This run uses the ASAP7 PDK with modified .lib files. The gates' delay, capacitance and power values were changed, so the results differ from those of the original ASAP7. The other PDK files (.lef, .gds, wire RC) are unchanged.

[config.mk]
export PLATFORM = asap7
export DESIGN_NAME = ins_decode_unit_flat
export DESIGN_NICKNAME = d
export VERILOG_FILES = /design/src/rtl/ins_decode_unit_if.sv /design/src/rtl/ins_decode_unit.sv /design/src/flat_wrapper.sv
export SDC_FILE = /design/constraint.sdc
export NUM_CORES = 2
export LEC_CHECK = 0
export ABC_CLOCK_PERIOD_IN_PS = 840
export BUFFER_PORTS_ARGS = -buffer_cell BUFx4_ASAP7_75t_R
export CORE_ASPECT_RATIO = 1.5
export CORE_MARGIN = 1.2
export CORE_UTILIZATION = 58
export CORNER = TC
export DETAILED_ROUTE_END_ITERATION = 12
export PLACE_DENSITY = 0.85
export SLEW_MARGIN = 5
export SYNTH_ARGS = -nofsm -noshare
export SYNTH_HDL_FRONTEND = slang
export SYNTH_SLANG_ARGS = --single-unit
export TC_NLDM_LIB_FILES = /design/modified/asap7sc7p5t_AO_RVT_TT_nldm_211120.lib /design/modified/asap7sc7p5t_INVBUF_RVT_TT_nldm_220122.lib /design/modified/asap7sc7p5t_OA_RVT_TT_nldm_211120.lib /design/modified/asap7sc7p5t_SIMPLE_RVT_TT_nldm_211120.lib /design/modified/asap7sc7p5t_SEQ_RVT_TT_nldm_220123.lib
[constraint.sdc]
# times in ps, capacitances in fF
create_clock -name clock -period 840 [get_ports clock]
set_clock_uncertainty 15 [all_clocks]
set_input_delay 42 -clock clock [delete_from_list [all_inputs] [get_ports clock]]
set_output_delay 42 -clock clock [all_outputs]
set_load 2 [all_outputs]
[src/rtl/ins_decode_unit_if.sv]
// ins_decode_unit_if: bundles the fetch-side, write-back and ID/EX signals of
// the decode stage.
//   master : fetch / write-back / testbench side (drives *_in, reads *_out)
//   slave  : the decode unit itself
interface ins_decode_unit_if #(
  parameter int reg_width = 32,
  parameter int bus_width = 32,
  parameter int reg_count = 32
);
  localparam int aw = $clog2(reg_count);

  logic [bus_width-1:0] ins_in;
  logic [bus_width-1:0] npc_in;
  logic                 valid_in;
  logic                 freeze_in;
  logic                 flush_in;
  logic                 wb_en_in;
  logic [aw-1:0]        wb_addr_in;
  logic [reg_width-1:0] wb_data_in;

  logic                 stall_out;
  logic                 valid_out;
  logic [5:0]           opcode_out;
  logic [4:0]           rd_out;
  logic [reg_width-1:0] a_out;
  logic [reg_width-1:0] b_out;
  logic [reg_width-1:0] imm_out;
  logic [bus_width-1:0] npc_out;

  modport master (
    output ins_in, npc_in, valid_in, freeze_in, flush_in,
           wb_en_in, wb_addr_in, wb_data_in,
    input  stall_out, valid_out, opcode_out, rd_out,
           a_out, b_out, imm_out, npc_out
  );

  modport slave (
    input  ins_in, npc_in, valid_in, freeze_in, flush_in,
           wb_en_in, wb_addr_in, wb_data_in,
    output stall_out, valid_out, opcode_out, rd_out,
           a_out, b_out, imm_out, npc_out
  );
endinterface

[src/rtl/ins_decode_unit.sv]
// ins_decode_unit: instruction decode pipeline stage.
//   clock, reset : rising-edge clock, synchronous active-high reset
//   bus (slave)  : fetch inputs (ins/npc/valid/freeze/flush), register
//                  write-back port, stall_out to fetch, registered ID/EX
//                  outputs (valid, opcode, rd, a, b, imm, npc).
// Holds an IF/ID register, decodes it, reads the register file (with
// write-through bypass) and registers the result into ID/EX. A load in ID/EX
// whose destination is read by the IF/ID instruction stalls for one cycle.
module ins_decode_unit #(
  parameter int reg_width = 32,
  parameter int bus_width = 32,
  parameter int reg_count = 32
) (
  input logic             clock,
  input logic             reset,
  ins_decode_unit_if.slave bus
);
  localparam int aw = $clog2(reg_count);

  localparam logic [5:0] op_ralu   = 6'h00;
  localparam logic [5:0] op_ialu   = 6'h08;
  localparam logic [5:0] op_load   = 6'h20;
  localparam logic [5:0] op_store  = 6'h28;
  localparam logic [5:0] op_branch = 6'h04;
  localparam logic [5:0] op_jump   = 6'h02;

  // IF/ID
  logic [bus_width-1:0] ifid_ins_q, ifid_ins_d;
  logic [bus_width-1:0] ifid_npc_q, ifid_npc_d;
  logic                 ifid_vld_q, ifid_vld_d;

  // ID/EX
  logic                 valid_q, valid_d;
  logic [5:0]           opcode_q, opcode_d;
  logic [4:0]           rd_q, rd_d;
  logic [reg_width-1:0] a_q, a_d, b_q, b_d, imm_q, imm_d;
  logic [bus_width-1:0] npc_q, npc_d;

  logic [reg_width-1:0] regs_q [reg_count];
  logic [reg_width-1:0] regs_d [reg_count];

  // Decode of the IF/ID instruction
  logic [5:0]           opc;
  logic [4:0]           rs1, rs2;
  logic                 use_rs1, use_rs2;
  logic [4:0]           dec_rd;
  logic [reg_width-1:0] dec_imm, rdata_a, rdata_b;
  logic                 stall;

  assign opc = ifid_ins_q[31:26];
  assign rs1 = ifid_ins_q[25:21];
  assign rs2 = ifid_ins_q[20:16];

  always_comb begin
    use_rs1 = 1'b0;
    use_rs2 = 1'b0;
    dec_rd  = '0;
    dec_imm = '0;
    case (opc)
      op_ralu: begin
        use_rs1 = 1'b1;
        use_rs2 = 1'b1;
        dec_rd  = ifid_ins_q[15:11];
      end
      op_ialu, op_load: begin
        use_rs1 = 1'b1;
        dec_rd  = ifid_ins_q[20:16];
        dec_imm = {{(reg_width-16){ifid_ins_q[15]}}, ifid_ins_q[15:0]};
      end
      op_store: begin
        use_rs1 = 1'b1;
        use_rs2 = 1'b1;
        dec_imm = {{(reg_width-16){ifid_ins_q[15]}}, ifid_ins_q[15:0]};
      end
      op_branch: begin
        use_rs1 = 1'b1;
        dec_imm = {{(reg_width-16){ifid_ins_q[15]}}, ifid_ins_q[15:0]};
      end
      op_jump: dec_imm = {{(reg_width-26){ifid_ins_q[25]}}, ifid_ins_q[25:0]};
      default: ; // unknown opcode travels as a NOP
    endcase
  end

  // Register read; a same-cycle write-back to the read address wins.
  always_comb begin
    rdata_a = '0;
    rdata_b = '0;
    if (rs1 != '0) begin
      if (bus.wb_en_in && bus.wb_addr_in == rs1[aw-1:0]) rdata_a = bus.wb_data_in;
      else                                                rdata_a = regs_q[rs1[aw-1:0]];
    end
    if (rs2 != '0) begin
      if (bus.wb_en_in && bus.wb_addr_in == rs2[aw-1:0]) rdata_b = bus.wb_data_in;
      else                                                rdata_b = regs_q[rs2[aw-1:0]];
    end
  end

  // Load-use hazard: the bubble it inserts clears valid_q, so it self-ends.
  assign stall = ifid_vld_q && valid_q && (opcode_q == op_load) && (rd_q != '0) &&
                 ((use_rs1 && rs1 == rd_q) || (use_rs2 && rs2 == rd_q));

  always_comb begin
    ifid_ins_d = ifid_ins_q;
    ifid_npc_d = ifid_npc_q;
    ifid_vld_d = ifid_vld_q;
    if (bus.flush_in) begin
      ifid_vld_d = 1'b0;
    end else if (!stall && !bus.freeze_in) begin
      ifid_ins_d = bus.ins_in;
      ifid_npc_d = bus.npc_in;
      ifid_vld_d = bus.valid_in;
    end else if (!stall) begin
      // Frozen: IF/ID moves to ID/EX this edge, so mark it consumed to
      // avoid issuing the same instruction twice.
      ifid_vld_d = 1'b0;
    end
  end

  always_comb begin
    valid_d  = valid_q;
    opcode_d = opcode_q;
    rd_d     = rd_q;
    a_d      = a_q;
    b_d      = b_q;
    imm_d    = imm_q;
    npc_d    = npc_q;
    if (bus.flush_in || stall) begin
      valid_d = 1'b0;
    end else begin
      valid_d  = ifid_vld_q;
      opcode_d = opc;
      rd_d     = dec_rd;
      a_d      = rdata_a;
      b_d      = rdata_b;
      imm_d    = dec_imm;
      npc_d    = ifid_npc_q;
    end
  end

  always_comb begin
    regs_d = regs_q;
    if (bus.wb_en_in && bus.wb_addr_in != '0) regs_d[bus.wb_addr_in] = bus.wb_data_in;
  end

  always_ff @(posedge clock) begin
    if (reset) begin
      ifid_ins_q <= '0;
      ifid_npc_q <= '0;
      ifid_vld_q <= 1'b0;
      valid_q    <= 1'b0;
      opcode_q   <= '0;
      rd_q       <= '0;
      a_q        <= '0;
      b_q        <= '0;
      imm_q      <= '0;
      npc_q      <= '0;
      for (int i = 0; i < reg_count; i++) regs_q[i] <= '0;
    end else begin
      ifid_ins_q <= ifid_ins_d;
      ifid_npc_q <= ifid_npc_d;
      ifid_vld_q <= ifid_vld_d;
      valid_q    <= valid_d;
      opcode_q   <= opcode_d;
      rd_q       <= rd_d;
      a_q        <= a_d;
      b_q        <= b_d;
      imm_q      <= imm_d;
      npc_q      <= npc_d;
      regs_q     <= regs_d;
    end
  end

  assign bus.stall_out  = stall;
  assign bus.valid_out  = valid_q;
  assign bus.opcode_out = opcode_q;
  assign bus.rd_out     = rd_q;
  assign bus.a_out      = a_q;
  assign bus.b_out      = b_q;
  assign bus.imm_out    = imm_q;
  assign bus.npc_out    = npc_q;
endmodule

[src/flat_wrapper.sv]
// flat-port wrapper written by rule: the top's interface ports become plain ports
module ins_decode_unit_flat 
#(
  parameter int reg_width = 32,
  parameter int bus_width = 32,
  parameter int reg_count = 32
)
  (clock, reset, bus_ins_in, bus_npc_in, bus_valid_in, bus_freeze_in, bus_flush_in, bus_wb_en_in, bus_wb_addr_in, bus_wb_data_in, bus_stall_out, bus_valid_out, bus_opcode_out, bus_rd_out, bus_a_out, bus_b_out, bus_imm_out, bus_npc_out);
  ins_decode_unit_if #(.reg_width(reg_width), .bus_width(bus_width), .reg_count(reg_count)) bus_i ();
  input logic clock;
  input logic reset;
  input wire logic [$bits(bus_i.ins_in)-1:0] bus_ins_in;
  input wire logic [$bits(bus_i.npc_in)-1:0] bus_npc_in;
  input wire logic [$bits(bus_i.valid_in)-1:0] bus_valid_in;
  input wire logic [$bits(bus_i.freeze_in)-1:0] bus_freeze_in;
  input wire logic [$bits(bus_i.flush_in)-1:0] bus_flush_in;
  input wire logic [$bits(bus_i.wb_en_in)-1:0] bus_wb_en_in;
  input wire logic [$bits(bus_i.wb_addr_in)-1:0] bus_wb_addr_in;
  input wire logic [$bits(bus_i.wb_data_in)-1:0] bus_wb_data_in;
  output wire logic [$bits(bus_i.stall_out)-1:0] bus_stall_out;
  output wire logic [$bits(bus_i.valid_out)-1:0] bus_valid_out;
  output wire logic [$bits(bus_i.opcode_out)-1:0] bus_opcode_out;
  output wire logic [$bits(bus_i.rd_out)-1:0] bus_rd_out;
  output wire logic [$bits(bus_i.a_out)-1:0] bus_a_out;
  output wire logic [$bits(bus_i.b_out)-1:0] bus_b_out;
  output wire logic [$bits(bus_i.imm_out)-1:0] bus_imm_out;
  output wire logic [$bits(bus_i.npc_out)-1:0] bus_npc_out;
  assign bus_i.ins_in = bus_ins_in;
  assign bus_i.npc_in = bus_npc_in;
  assign bus_i.valid_in = bus_valid_in;
  assign bus_i.freeze_in = bus_freeze_in;
  assign bus_i.flush_in = bus_flush_in;
  assign bus_i.wb_en_in = bus_wb_en_in;
  assign bus_i.wb_addr_in = bus_wb_addr_in;
  assign bus_i.wb_data_in = bus_wb_data_in;
  assign bus_stall_out = bus_i.stall_out;
  assign bus_valid_out = bus_i.valid_out;
  assign bus_opcode_out = bus_i.opcode_out;
  assign bus_rd_out = bus_i.rd_out;
  assign bus_a_out = bus_i.a_out;
  assign bus_b_out = bus_i.b_out;
  assign bus_imm_out = bus_i.imm_out;
  assign bus_npc_out = bus_i.npc_out;
  ins_decode_unit #(.reg_width(reg_width), .bus_width(bus_width), .reg_count(reg_count)) u_core (.clock(clock), .reset(reset), .bus(bus_i));
endmodule
[asap7_excerpts/config.mk]
# From asap7/config.mk (excerpt)
# A value set with ?= is a default, which the design's own settings replace.
export DONT_USE_CELLS          = *x1p*_ASAP7* *xp*_ASAP7*
export DONT_USE_CELLS          += SDF* ICG*
export IO_PLACER_H             ?= M4
export IO_PLACER_V             ?= M5
export PLACE_DENSITY ?= 0.60
export MIN_ROUTING_LAYER       ?= M2
export MIN_CLK_ROUTING_LAYER   ?= M4
export MAX_ROUTING_LAYER       ?= M7
[asap7_excerpts/tech.lef]
# From asap7/lef/asap7_tech_1x_201209.lef (excerpt)
LAYER M2
  TYPE ROUTING ;
  DIRECTION HORIZONTAL ;
  WIDTH 0.018 ;
  PITCH 0.045 0.036 ;
END M2
LAYER M3
  TYPE ROUTING ;
  DIRECTION VERTICAL ;
  PITCH 0.036 ;
  WIDTH 0.018 ;
END M3
LAYER M4
  TYPE ROUTING ;
  DIRECTION HORIZONTAL ;
  PITCH 0.048 ;
  WIDTH 0.024 ;
END M4
LAYER M5
  TYPE ROUTING ;
  DIRECTION VERTICAL ;
  PITCH 0.048 ;
  WIDTH 0.024 ;
END M5
LAYER M6
  TYPE ROUTING ;
  DIRECTION HORIZONTAL ;
  PITCH 0.064 ;
  WIDTH 0.032 ;
END M6
LAYER M7
  TYPE ROUTING ;
  DIRECTION VERTICAL ;
  PITCH 0.064 ;
  WIDTH 0.032 ;
  TYPE ROUTING ;
  DIRECTION VERTICAL ;
END M7
# From asap7/lef/asap7sc7p5t_28_R_1x_220121a.lef (excerpt)
SITE asap7sc7p5t
  CLASS CORE ;
  SIZE 0.054 BY 0.270 ;
END asap7sc7p5t
[asap7_excerpts/setRC.tcl]
# From asap7/setRC.tcl (excerpt)
# kohm/um and fF/um, for estimates until the routed wires are extracted.
set_layer_rc -layer M2 -resistance 4.62311E-02 -capacitance 1.84542E-01
set_layer_rc -layer M3 -resistance 3.63251E-02 -capacitance 1.53955E-01
set_layer_rc -layer M4 -resistance 2.03083E-02 -capacitance 1.89434E-01
set_layer_rc -layer M5 -resistance 1.93005E-02 -capacitance 1.71593E-01
set_layer_rc -layer M6 -resistance 1.18619E-02 -capacitance 1.76146E-01
set_layer_rc -layer M7 -resistance 1.25311E-02 -capacitance 1.47030E-01
set_wire_rc -signal -resistance 3.23151E-02 -capacitance 1.73323E-01
set_wire_rc -clock -resistance 5.13971E-02 -capacitance 1.44549E-01
[asap7_excerpts/modified/cells.lib]
/* modified .lib (not the original values) */
/* An excerpt, not the whole library; the values are the modified ones that the flow read. It holds,
   for a selection of cell families, the type with the most total area after synthesis. It also
   covers part of the worst setup path after layout. Some of that path's arcs have their delay
   table, with only the index points near the path's slews and loads. Where several tables fit an
   arc's edges, the slowest sets its delay; tables that set no delay on this path are left out.
   Further tables are examples, with their first few index points only. All files have the units and
   conditions of the first. Everything else is left out. */
/* /design/modified/asap7sc7p5t_AO_RVT_TT_nldm_211120.lib (modified) */
library (asap7sc7p5t_AO_RVT_TT_nldm_211120) {
  delay_model : table_lookup;
  capacitive_load_unit (1,ff);
  leakage_power_unit : "1pW";
  time_unit : "1ps";
  voltage_unit : "1V";
  input_threshold_pct_fall : 50;
  input_threshold_pct_rise : 50;
  nom_voltage : 0.7;
  output_threshold_pct_fall : 50;
  output_threshold_pct_rise : 50;
  slew_lower_threshold_pct_fall : 10;
  slew_lower_threshold_pct_rise : 10;
  slew_upper_threshold_pct_fall : 90;
  slew_upper_threshold_pct_rise : 90;
  lu_table_template (delay_template_7x7_x1) {
    variable_1 : input_net_transition;
    variable_2 : total_output_net_capacitance;
  }
  cell (AO21x1_ASAP7_75t_R) {
    area : 0.08748;
    leakage_power () {
      value : 180.786;
    }
    pin (Y) {
      direction : output;
      function : "(A1 * A2) + (B)";
      timing () {
        related_pin : "B";
        timing_sense : positive_unate;
        timing_type : combinational;
        when : "(!A1 * A2)";
        cell_fall (delay_template_7x7_x1) {
          index_1 ("40, 80");
          index_2 ("0.72, 1.44");
          values ( \
            "53.8316, 59.6597", \
            "65.3771, 71.4755" \
          );
        }
      }
    }
    pin (A1) {
      direction : input;
      capacitance : 0.378097;
    }
    pin (A2) {
      direction : input;
      capacitance : 0.387614;
    }
    pin (B) {
      direction : input;
      capacitance : 0.388101;
    }
  }
}
/* /design/modified/asap7sc7p5t_INVBUF_RVT_TT_nldm_220122.lib (modified) */
library (asap7sc7p5t_INVBUF_RVT_TT_nldm_211120) {
  lu_table_template (delay_template_7x7_x1) {
    variable_1 : input_net_transition;
    variable_2 : total_output_net_capacitance;
  }
  power_lut_template (power_template_7x7_x1) {
    variable_1 : input_transition_time;
    variable_2 : total_output_net_capacitance;
  }
  cell (BUFx2_ASAP7_75t_R) {
    area : 0.0729;
    leakage_power () {
      value : 309.687;
    }
    pin (Y) {
      direction : output;
      function : "A";
      internal_power () {
        related_pin : "A";
        rise_power (power_template_7x7_x1) {
          index_1 ("5, 10, 20");
          index_2 ("1.44, 2.88, 5.76");
          values ( \
            "0.149462, 0.156609, 0.163064", \
            "0.146327, 0.152881, 0.16019", \
            "0.139802, 0.143986, 0.148679" \
          );
        }
      }
    }
    pin (A) {
      direction : input;
      capacitance : 0.454137;
    }
  }
  cell (BUFx3_ASAP7_75t_R) {
    area : 0.08748;
    pin (Y) {
      direction : output;
      function : "A";
      timing () {
        related_pin : "A";
        timing_sense : positive_unate;
        timing_type : combinational;
        cell_rise (delay_template_7x7_x1) {
          index_1 ("20, 40, 80");
          index_2 ("5.76, 11.52");
          values ( \
            "28.5787, 36.8469", \
            "34.2693, 42.6417", \
            "41.9316, 50.3105" \
          );
        }
      }
    }
    pin (A) {
      direction : input;
      capacitance : 0.535152;
    }
  }
  cell (BUFx6f_ASAP7_75t_R) {
    area : 0.1458;
    pin (Y) {
      direction : output;
      function : "A";
      timing () {
        related_pin : "A";
        timing_sense : positive_unate;
        timing_type : combinational;
        cell_rise (delay_template_7x7_x1) {
          index_1 ("80, 160, 320");
          index_2 ("11.52, 23.04");
          values ( \
            "40.7742, 49.243", \
            "50.7592, 59.2562", \
            "63.7479, 72.5087" \
          );
        }
      }
    }
    pin (A) {
      direction : input;
      capacitance : 1.02244;
    }
  }
  cell (INVx11_ASAP7_75t_R) {
    area : 0.18954;
    pin (Y) {
      direction : output;
      function : "!A";
      timing () {
        related_pin : "A";
        timing_sense : negative_unate;
        timing_type : combinational;
        cell_rise (delay_template_7x7_x1) {
          index_1 ("80, 160");
          index_2 ("92.16, 184.32");
          values ( \
            "101.345, 153.79", \
            "138.267, 199.087" \
          );
        }
      }
    }
    pin (A) {
      direction : input;
      capacitance : 4.243;
    }
  }
  cell (INVx1_ASAP7_75t_R) {
    area : 0.04374;
    leakage_power () {
      value : 117.665;
    }
    pin (Y) {
      direction : output;
      function : "!A";
    }
    pin (A) {
      direction : input;
      capacitance : 0.415352;
    }
  }
}
/* /design/modified/asap7sc7p5t_OA_RVT_TT_nldm_211120.lib (modified) */
library (asap7sc7p5t_OA_RVT_TT_nldm_211120) {
  lu_table_template (delay_template_7x7_x1) {
    variable_1 : input_net_transition;
    variable_2 : total_output_net_capacitance;
  }
  power_lut_template (power_template_7x7_x1) {
    variable_1 : input_transition_time;
    variable_2 : total_output_net_capacitance;
  }
  cell (OA211x2_ASAP7_75t_R) {
    area : 0.11664;
    leakage_power () {
      value : 442.064;
    }
    pin (Y) {
      direction : output;
      function : "(A1 * B * C) + (A2 * B * C)";
      timing () {
        related_pin : "A1";
        timing_sense : positive_unate;
        timing_type : combinational;
        cell_rise (delay_template_7x7_x1) {
          index_1 ("5, 10, 20");
          index_2 ("1.44, 2.88");
          values ( \
            "35.6874, 41.3669", \
            "37.5988, 43.2854", \
            "41.7975, 47.4635" \
          );
        }
      }
      internal_power () {
        related_pin : "C";
        when : "(!A1 * A2 * B)";
        rise_power (power_template_7x7_x1) {
          index_1 ("5, 10, 20");
          index_2 ("1.44, 2.88, 5.76");
          values ( \
            "0.151434, 0.156409, 0.162764", \
            "0.149848, 0.154934, 0.161726", \
            "0.148719, 0.153415, 0.159798" \
          );
        }
      }
    }
    pin (A1) {
      direction : input;
      capacitance : 0.361188;
    }
    pin (A2) {
      direction : input;
      capacitance : 0.382512;
    }
    pin (B) {
      direction : input;
      capacitance : 0.291421;
    }
    pin (C) {
      direction : input;
      capacitance : 0.299296;
    }
  }
}
/* /design/modified/asap7sc7p5t_SIMPLE_RVT_TT_nldm_211120.lib (modified) */
library (asap7sc7p5t_SIMPLE_RVT_TT_nldm_211120) {
  lu_table_template (delay_template_7x7_x1) {
    variable_1 : input_net_transition;
    variable_2 : total_output_net_capacitance;
  }
  cell (AND2x2_ASAP7_75t_R) {
    area : 0.08748;
    leakage_power () {
      value : 369.971;
    }
    pin (Y) {
      direction : output;
      function : "(A * B)";
    }
    pin (A) {
      direction : input;
      capacitance : 0.391494;
    }
    pin (B) {
      direction : input;
      capacitance : 0.426321;
    }
  }
  cell (AND3x1_ASAP7_75t_R) {
    area : 0.08748;
    pin (Y) {
      direction : output;
      function : "(A * B * C)";
      timing () {
        related_pin : "C";
        timing_sense : positive_unate;
        timing_type : combinational;
        cell_fall (delay_template_7x7_x1) {
          index_1 ("10, 20");
          index_2 ("0.72, 1.44");
          values ( \
            "20.6424, 23.8991", \
            "24.7954, 28.0426" \
          );
        }
      }
    }
    pin (A) {
      direction : input;
      capacitance : 0.477702;
    }
    pin (B) {
      direction : input;
      capacitance : 0.447942;
    }
    pin (C) {
      direction : input;
      capacitance : 0.447355;
    }
  }
  cell (NAND2x1_ASAP7_75t_R) {
    area : 0.08748;
    leakage_power () {
      value : 171.523;
    }
    pin (Y) {
      direction : output;
      function : "(!A) + (!B)";
      timing () {
        related_pin : "A";
        timing_sense : negative_unate;
        timing_type : combinational;
        cell_rise (delay_template_7x7_x1) {
          index_1 ("5, 10");
          index_2 ("0.72, 1.44");
          values ( \
            "17.1222, 22.0131", \
            "19.9526, 25.0041" \
          );
        }
      }
    }
    pin (A) {
      direction : input;
      capacitance : 1.02979;
    }
    pin (B) {
      direction : input;
      capacitance : 1.02994;
    }
  }
  cell (NOR2x1_ASAP7_75t_R) {
    area : 0.08748;
    leakage_power () {
      value : 225.673;
    }
    pin (Y) {
      direction : output;
      function : "(!A * !B)";
      timing () {
        related_pin : "A";
        timing_sense : negative_unate;
        timing_type : combinational;
        cell_rise (delay_template_7x7_x1) {
          index_1 ("5, 10, 20");
          index_2 ("0.72, 1.44");
          values ( \
            "11.6802, 15.211", \
            "13.5724, 17.1312", \
            "16.5768, 20.5368" \
          );
        }
      }
    }
    pin (A) {
      direction : input;
      capacitance : 0.761034;
    }
    pin (B) {
      direction : input;
      capacitance : 0.773057;
    }
  }
  cell (OR3x1_ASAP7_75t_R) {
    area : 0.08748;
    leakage_power () {
      value : 178.804;
    }
    pin (Y) {
      direction : output;
      function : "(A) + (B) + (C)";
      timing () {
        related_pin : "A";
        timing_sense : positive_unate;
        timing_type : combinational;
        cell_rise (delay_template_7x7_x1) {
          index_1 ("5, 10");
          index_2 ("0.72, 1.44, 2.88");
          values ( \
            "17.03, 20.9472, 28.3913", \
            "19.1749, 23.0847, 30.5405" \
          );
        }
      }
    }
    pin (A) {
      direction : input;
      capacitance : 0.508698;
    }
    pin (B) {
      direction : input;
      capacitance : 0.475633;
    }
    pin (C) {
      direction : input;
      capacitance : 0.475879;
    }
  }
  cell (XNOR2x2_ASAP7_75t_R) {
    area : 0.16038;
    leakage_power () {
      value : 442.324;
    }
    pin (Y) {
      direction : output;
      function : "(A * B) + (!A * !B)";
      timing () {
        related_pin : "A";
        timing_sense : positive_unate;
        timing_type : combinational;
        when : "B";
        cell_rise (delay_template_7x7_x1) {
          index_1 ("5, 10, 20");
          index_2 ("1.44, 2.88");
          values ( \
            "37.7615, 44.1343", \
            "39.7525, 46.1245", \
            "43.6292, 49.9801" \
          );
        }
      }
    }
    pin (A) {
      direction : input;
      capacitance : 0.894843;
    }
    pin (B) {
      direction : input;
      capacitance : 0.86512;
    }
  }
}
/* /design/modified/asap7sc7p5t_SEQ_RVT_TT_nldm_220123.lib (modified) */
library (asap7sc7p5t_SEQ_RVT_TT_nldm_220123) {
  lu_table_template (delay_template_7x7) {
    variable_1 : input_net_transition;
    variable_2 : total_output_net_capacitance;
  }
  power_lut_template (passive_power_template_7x1) {
    variable_1 : input_transition_time;
  }
  cell (DFFHQNx1_ASAP7_75t_R) {
    area : 0.2916;
    leakage_power () {
      value : 300.955;
    }
    pin (QN) {
      direction : output;
      function : "IQN";
    }
    pin (CLK) {
      direction : input;
      capacitance : 0.379789;
      internal_power () {
        when : "(!D * !QN)";
        fall_power (passive_power_template_7x1) {
          index_1 ("5, 10, 20");
          values ( \
            "0.395948, 0.393579, 0.389509" \
          );
        }
      }
    }
    pin (D) {
      direction : input;
      capacitance : 0.447058;
    }
    ff (IQN,IQNN) {
      clocked_on : "CLK";
      next_state : "!D";
    }
  }
  cell (DFFHQNx3_ASAP7_75t_R) {
    area : 0.32076;
    pin (QN) {
      direction : output;
      function : "IQN";
      timing () {
        related_pin : "CLK";
        timing_sense : non_unate;
        timing_type : rising_edge;
        cell_fall (delay_template_7x7) {
          index_1 ("5, 10, 20");
          index_2 ("23.04, 46.08");
          values ( \
            "120.92, 153.423", \
            "122.863, 155.387", \
            "126.587, 159.112" \
          );
        }
      }
    }
    pin (CLK) {
      direction : input;
      capacitance : 0.38021;
    }
    pin (D) {
      direction : input;
      capacitance : 0.446944;
    }
    ff (IQN,IQNN) {
      clocked_on : "CLK";
      next_state : "!D";
    }
  }
}
Results with the modified .lib:
# Use of the excerpt's cells after synthesis
[synth_cells_by_type] cell="DFFHQNx1" n=1191 total_area_um2=347.296
[synth_cells_by_type] cell="OA211x2" n=1612 total_area_um2=188.024
[synth_cells_by_type] cell="BUFx2" n=1986 total_area_um2=144.779
[synth_cells_by_type] cell="NAND2x1" n=1310 total_area_um2=114.599
[synth_cells_by_type] cell="AO21x1" n=882 total_area_um2=77.157
[synth_cells_by_type] cell="AND2x2" n=507 total_area_um2=44.352
[synth_cells_by_type] cell="INVx1" n=540 total_area_um2=23.620
[synth_cells_by_type] cell="OR3x1" n=179 total_area_um2=15.659
[synth_cells_by_type] cell="AND3x1" n=78 total_area_um2=6.823
[synth_cells_by_type] cell="BUFx3" n=67 total_area_um2=5.861
[synth_cells_by_type] cell="NOR2x1" n=34 total_area_um2=2.974
[synth_cells_by_type] cell="XNOR2x2" n=14 total_area_um2=2.245
[synth_cells_by_type] cell="BUFx6f" n=12 total_area_um2=1.750
[synth_cells_by_type] cell="types not in the excerpt (29)" n=668 total_area_um2=86.999
[synth_cells_by_type] cell="all cells" n=9080 total_area_um2=1062.138

# Slew, load and delay along the final worst setup path
# With extracted wires. A load is pins plus wire; the timer also models wire resistance, so a delay can differ from the table's value at that load.
[layout_path_start] path_kind="reg2reg" launch_clock_arrival_ps=98.1
[layout_path_arcs] cell="DFFHQNx3" pins="CLK -> QN" edge_in_out="rise -> fall" input_wire_delay_ps=0.0 in_slew_ps=15.3 fanout=30 output_load_fF=33.52 cell_delay_ps=134.3 t_out_ps=232.4
[layout_path_arcs] cell="INVx11" pins="A -> Y" edge_in_out="fall -> rise" input_wire_delay_ps=1.0 in_slew_ps=125.3 fanout=184 output_load_fF=132.61 cell_delay_ps=122.7 t_out_ps=356.1
[layout_path_arcs] cell="BUFx6f" pins="A -> Y" edge_in_out="rise -> rise" input_wire_delay_ps=55.4 in_slew_ps=286.5 fanout=31 output_load_fF=20.88 cell_delay_ps=62.2 t_out_ps=473.8
[layout_path_arcs] cell="BUFx3" pins="A -> Y" edge_in_out="rise -> rise" input_wire_delay_ps=14.0 in_slew_ps=63.9 fanout=11 output_load_fF=7.59 cell_delay_ps=41.0 t_out_ps=528.8
[layout_path_arcs] cell="AO21x1" pins="A1 -> Y" edge_in_out="rise -> rise" input_wire_delay_ps=1.7 in_slew_ps=30.7 fanout=1 output_load_fF=0.82 cell_delay_ps=41.2 t_out_ps=571.8
[layout_path_arcs] cell="AO221x1" pins="B1 -> Y" edge_in_out="rise -> rise" input_wire_delay_ps=0.1 in_slew_ps=23.1 fanout=1 output_load_fF=0.73 cell_delay_ps=53.1 t_out_ps=625.0
[layout_path_arcs] cell="AOI22x1" pins="B1 -> Y" edge_in_out="rise -> fall" input_wire_delay_ps=0.0 in_slew_ps=30.7 fanout=1 output_load_fF=0.66 cell_delay_ps=26.2 t_out_ps=651.2
[layout_path_arcs] cell="AO21x1" pins="B -> Y" edge_in_out="fall -> fall" input_wire_delay_ps=0.1 in_slew_ps=69.3 fanout=1 output_load_fF=0.64 cell_delay_ps=61.6 t_out_ps=712.9
[layout_path_arcs] cell="AND3x1" pins="C -> Y" edge_in_out="fall -> fall" input_wire_delay_ps=0.0 in_slew_ps=19.6 fanout=1 output_load_fF=0.50 cell_delay_ps=23.6 t_out_ps=736.6
[layout_path_arcs] cell="AO221x1" pins="C -> Y" edge_in_out="fall -> fall" input_wire_delay_ps=0.1 in_slew_ps=12.9 fanout=1 output_load_fF=0.57 cell_delay_ps=56.8 t_out_ps=793.4
[layout_capture] arrival_time_ps=793.4 required_ps=911.9 path_slack_ps=118.5

Results with the modified .lib:
==> flow_summary.toml <==
[outcome]
status = "finished with violations"
violations = "slew limit"

[routing]
routed-via-count = 81600
viasPerCell = 9.91
first_pass_iters = 5
postRouteAntennaNets = 0
routed_wl_um = 31800
drt_iter0_markers = 2712
drc = 0
wire_per_inst_um = 3.86

[placed_design]
place_area_um2 = 966
post-dp-hpwl_um = 18300
port_buffers = 247
place_ws_ps = 152
gp_congestion = 0.621

[timing]
fin_crit_sh_pct = 85.9
slew_violations = 296
period_needed_ps = 722
worst_slack_ps = 118
whs_ps = 13.6
final-hold-violation-count = 0
tns_ps = 0
max_slew.worst_pin.slew_ps = 396
setup_viol = 0
slew_headroom_pct = -23.8
fmax_mhz = 1390
grt_setup_unrepaired = "no"

[floorplan]
die_area_mm2 = 0.00205
fp.coreArea_mm2 = 0.00182
row_count = 193
die_x_um = 37.3
start_util_pct = 58.4
io_pins = 248
die_h_um = 54.8

[global_route]
grt_pass1_wl_um = 44500
grt_max_degree = 216
grtUsageTotal_pct = 17.7
grt_pass1_vias = 70900
grt_overflow = 0

[final_layout]
final_cell_area_mm2 = 0.00102
final_common_cell = "OA211x2"
fin_nets = 7810
diodes = 0
final_cell_mix = "OA211x2, NAND2x1, DFFHQNx1"
finish.utilization_pct = 56.0
synthToLayoutAreaGrowth_pct = -4.11
drive_above_1_share_pct = 40.2

[power]
swShare_pct = 28.8
p_int_uw = 2250
p_clk_share_pct = 41.4
combPwrFrac_pct = 19.8
power.switching_uw = 908
p_per_area_mw_per_mm2 = 3100
cellLeakagePower_uw = 2.05
ir_drop_v = 0.00241
seq_power_share_pct = 38.8

[synth]
synthTopCellsByArea = "DFFHQNx1, OA211x2, BUFx2"
ys_types = 42
syn_nets = 9187
syn_area_per_cell_um2 = 0.117
ys_seq_area_share_pct = 32.7
yosys_register_bits = 1191
synthCells = 9080
syn_area_mm2 = 0.00106
yosysWarnings = 1
yosys.area.top_type = "DFFHQNx1"
synth_top_area_share_pct = 32.7

[clocking]
clk_latency_ps = 103
clk_path_buf_depth = 3
numCtsBuffers = 66
cts_setup_buffers = 0
clkSinkCount = 1191
htree_levels = 3
root_buffer = "BUFx16f"
clkTransAtPathRegs_ps = 17
tritoncts = "built"

[setup_path]
crit_path_end_kind = "flip-flop"
critPathMaxFanout = 184
crit_required_ps = 912
cp.arrival_ps = 793
crit_chain = "INVx11 -> BUFx6f -> BUFx3 -> AO21x1 -> AO221x1 -> AOI22x1 -> AO21x1 -> AND3x1 -> AO221x1"
cpPeakStageDelay_ps = 134
crit_type = "flip-flop to flip-flop"
cp-start-kind = "flip-flop"
critPathSlowestCell = "DFFHQNx3"

[job]
drv_cap = 0

[worst_hold_path]
hold_class = "input port to flip-flop"
cells by family (layout without fill, tap and decap cells):
family	count (synthesis)	in the layout	share of synthesized area [%]
AO/OA/AOI/OAI	3033	3033	31.9
XOR/XNOR	21	21	0.324
buffers and inverters	2628	1302	16.8
flip-flops	1191	1191	32.7
AND/OR/NAND/NOR	2207	2207	18.3
cell usage after synthesis, drive strengths merged:
master  instances
AND3           79
XOR2            2
OA21           98
OA33           15
AO33            1
AO211           2
NOR3            1
AOI21           8
AO21          882
NOR2           34
OA211        1612
DFFHQN       1191
AO221         109
AOI211         11
BUF          2078
XNOR2          19
OAI22           4
OA22           53
AOI221         34
OAI21          55
AO22           46
AND5            2
INV           550
AO32           37
OR2            28
AOI22          57
OR3           179
AND4           12
NAND2        1314
AND2          507
OR4            37
OA221           1
AO222           8
OR5            14
power by group through the flow:
stage          Clock (uW)  Sequential [uW]  Combinational [uW]
2_1_floorplan           0             1250                 501
3_3_place_gp            0             1260                 577
3_5_place_dp            0             1260                 583
4_1_cts              1290             1230                 601
5_1_grt              1340             1220                 635
6_report             1310             1220                 625
final timing paths:
path                                 to  cells after the start             startpoint  slack (ps)
setup reg to reg    u_core.bus.a_out[6]                      9  u_core.ifid_ins_q[21]         118
hold / removal    u_core.ifid_ins_q[24]                      4         bus_ins_in[24]          14
hold reg to reg    u_core.bus.valid_out                      2      u_core.ifid_vld_q          61
setup / recovery    u_core.bus.a_out[6]                      9  u_core.ifid_ins_q[21]         118
through the flow:
| stage | std cells | power (uW) |
|---|---|---|
| after floorplan | 9080 | 1760 |
| after global placement | 7900 | 1840 |
| after detailed placement | 7900 | 1850 |
| after CTS | 8235 | 3120 |
| after global routing | 8237 | 3190 |
| final | 8237 | 3160 |
per-layer routing:
layer	global-route usage [%]	wire length (um)	vias to the layer above
M1	-	-	27600
M2	35.4	8000	43200
M3	37.3	15600	9354
M4	6.49	6020	1445
M5	7.08	2090	62
M6	0.220	102	8
M7	0.118	27	-
what timing repair did:
item / CTS / global route
gates resized for setup: 0 / 0
endpoints found under the hold margin: 845 / 0
endpoints found under the setup margin: 0 / 0
hold buffers: 216 / 0
layout make-up:
type / instances / area [um2]
tap: 483 / 14.1
fill: 8435 / 799
sequential: 1191 / 348
clock inverter: 36 / 4.83
inverter: 550 / 24.6
multi-input combinational: 5261 / 537
clock buffer: 83 / 31.6
timing repair buffer: 633 / 59.1
state kept, by name, summed over array words and instances, names as in the netlist:
| name | count |
|---|---|
| u_core.regs_q | 992 |
| u_core.bus.a_out | 32 |
| u_core.bus.b_out | 32 |
| u_core.bus.npc_out | 32 |
| u_core.ifid_ins_q | 32 |
| u_core.ifid_npc_q | 32 |
| u_core.bus.imm_out | 26 |
| u_core.bus.opcode_out | 6 |
| u_core.bus.rd_out | 5 |
| u_core.bus.valid_out | 1 |
| u_core.ifid_vld_q | 1 |
worst max-delay path: cells and delay by family (launching register included):
family	cells	cell delay [ps]
AOI/OAI and AO/OA	5	239
buffers and inverters	3	226
and+or+nand+nor	1	24
DFF	1	134
No activity file was read; power rests on OpenSTA's default activity.
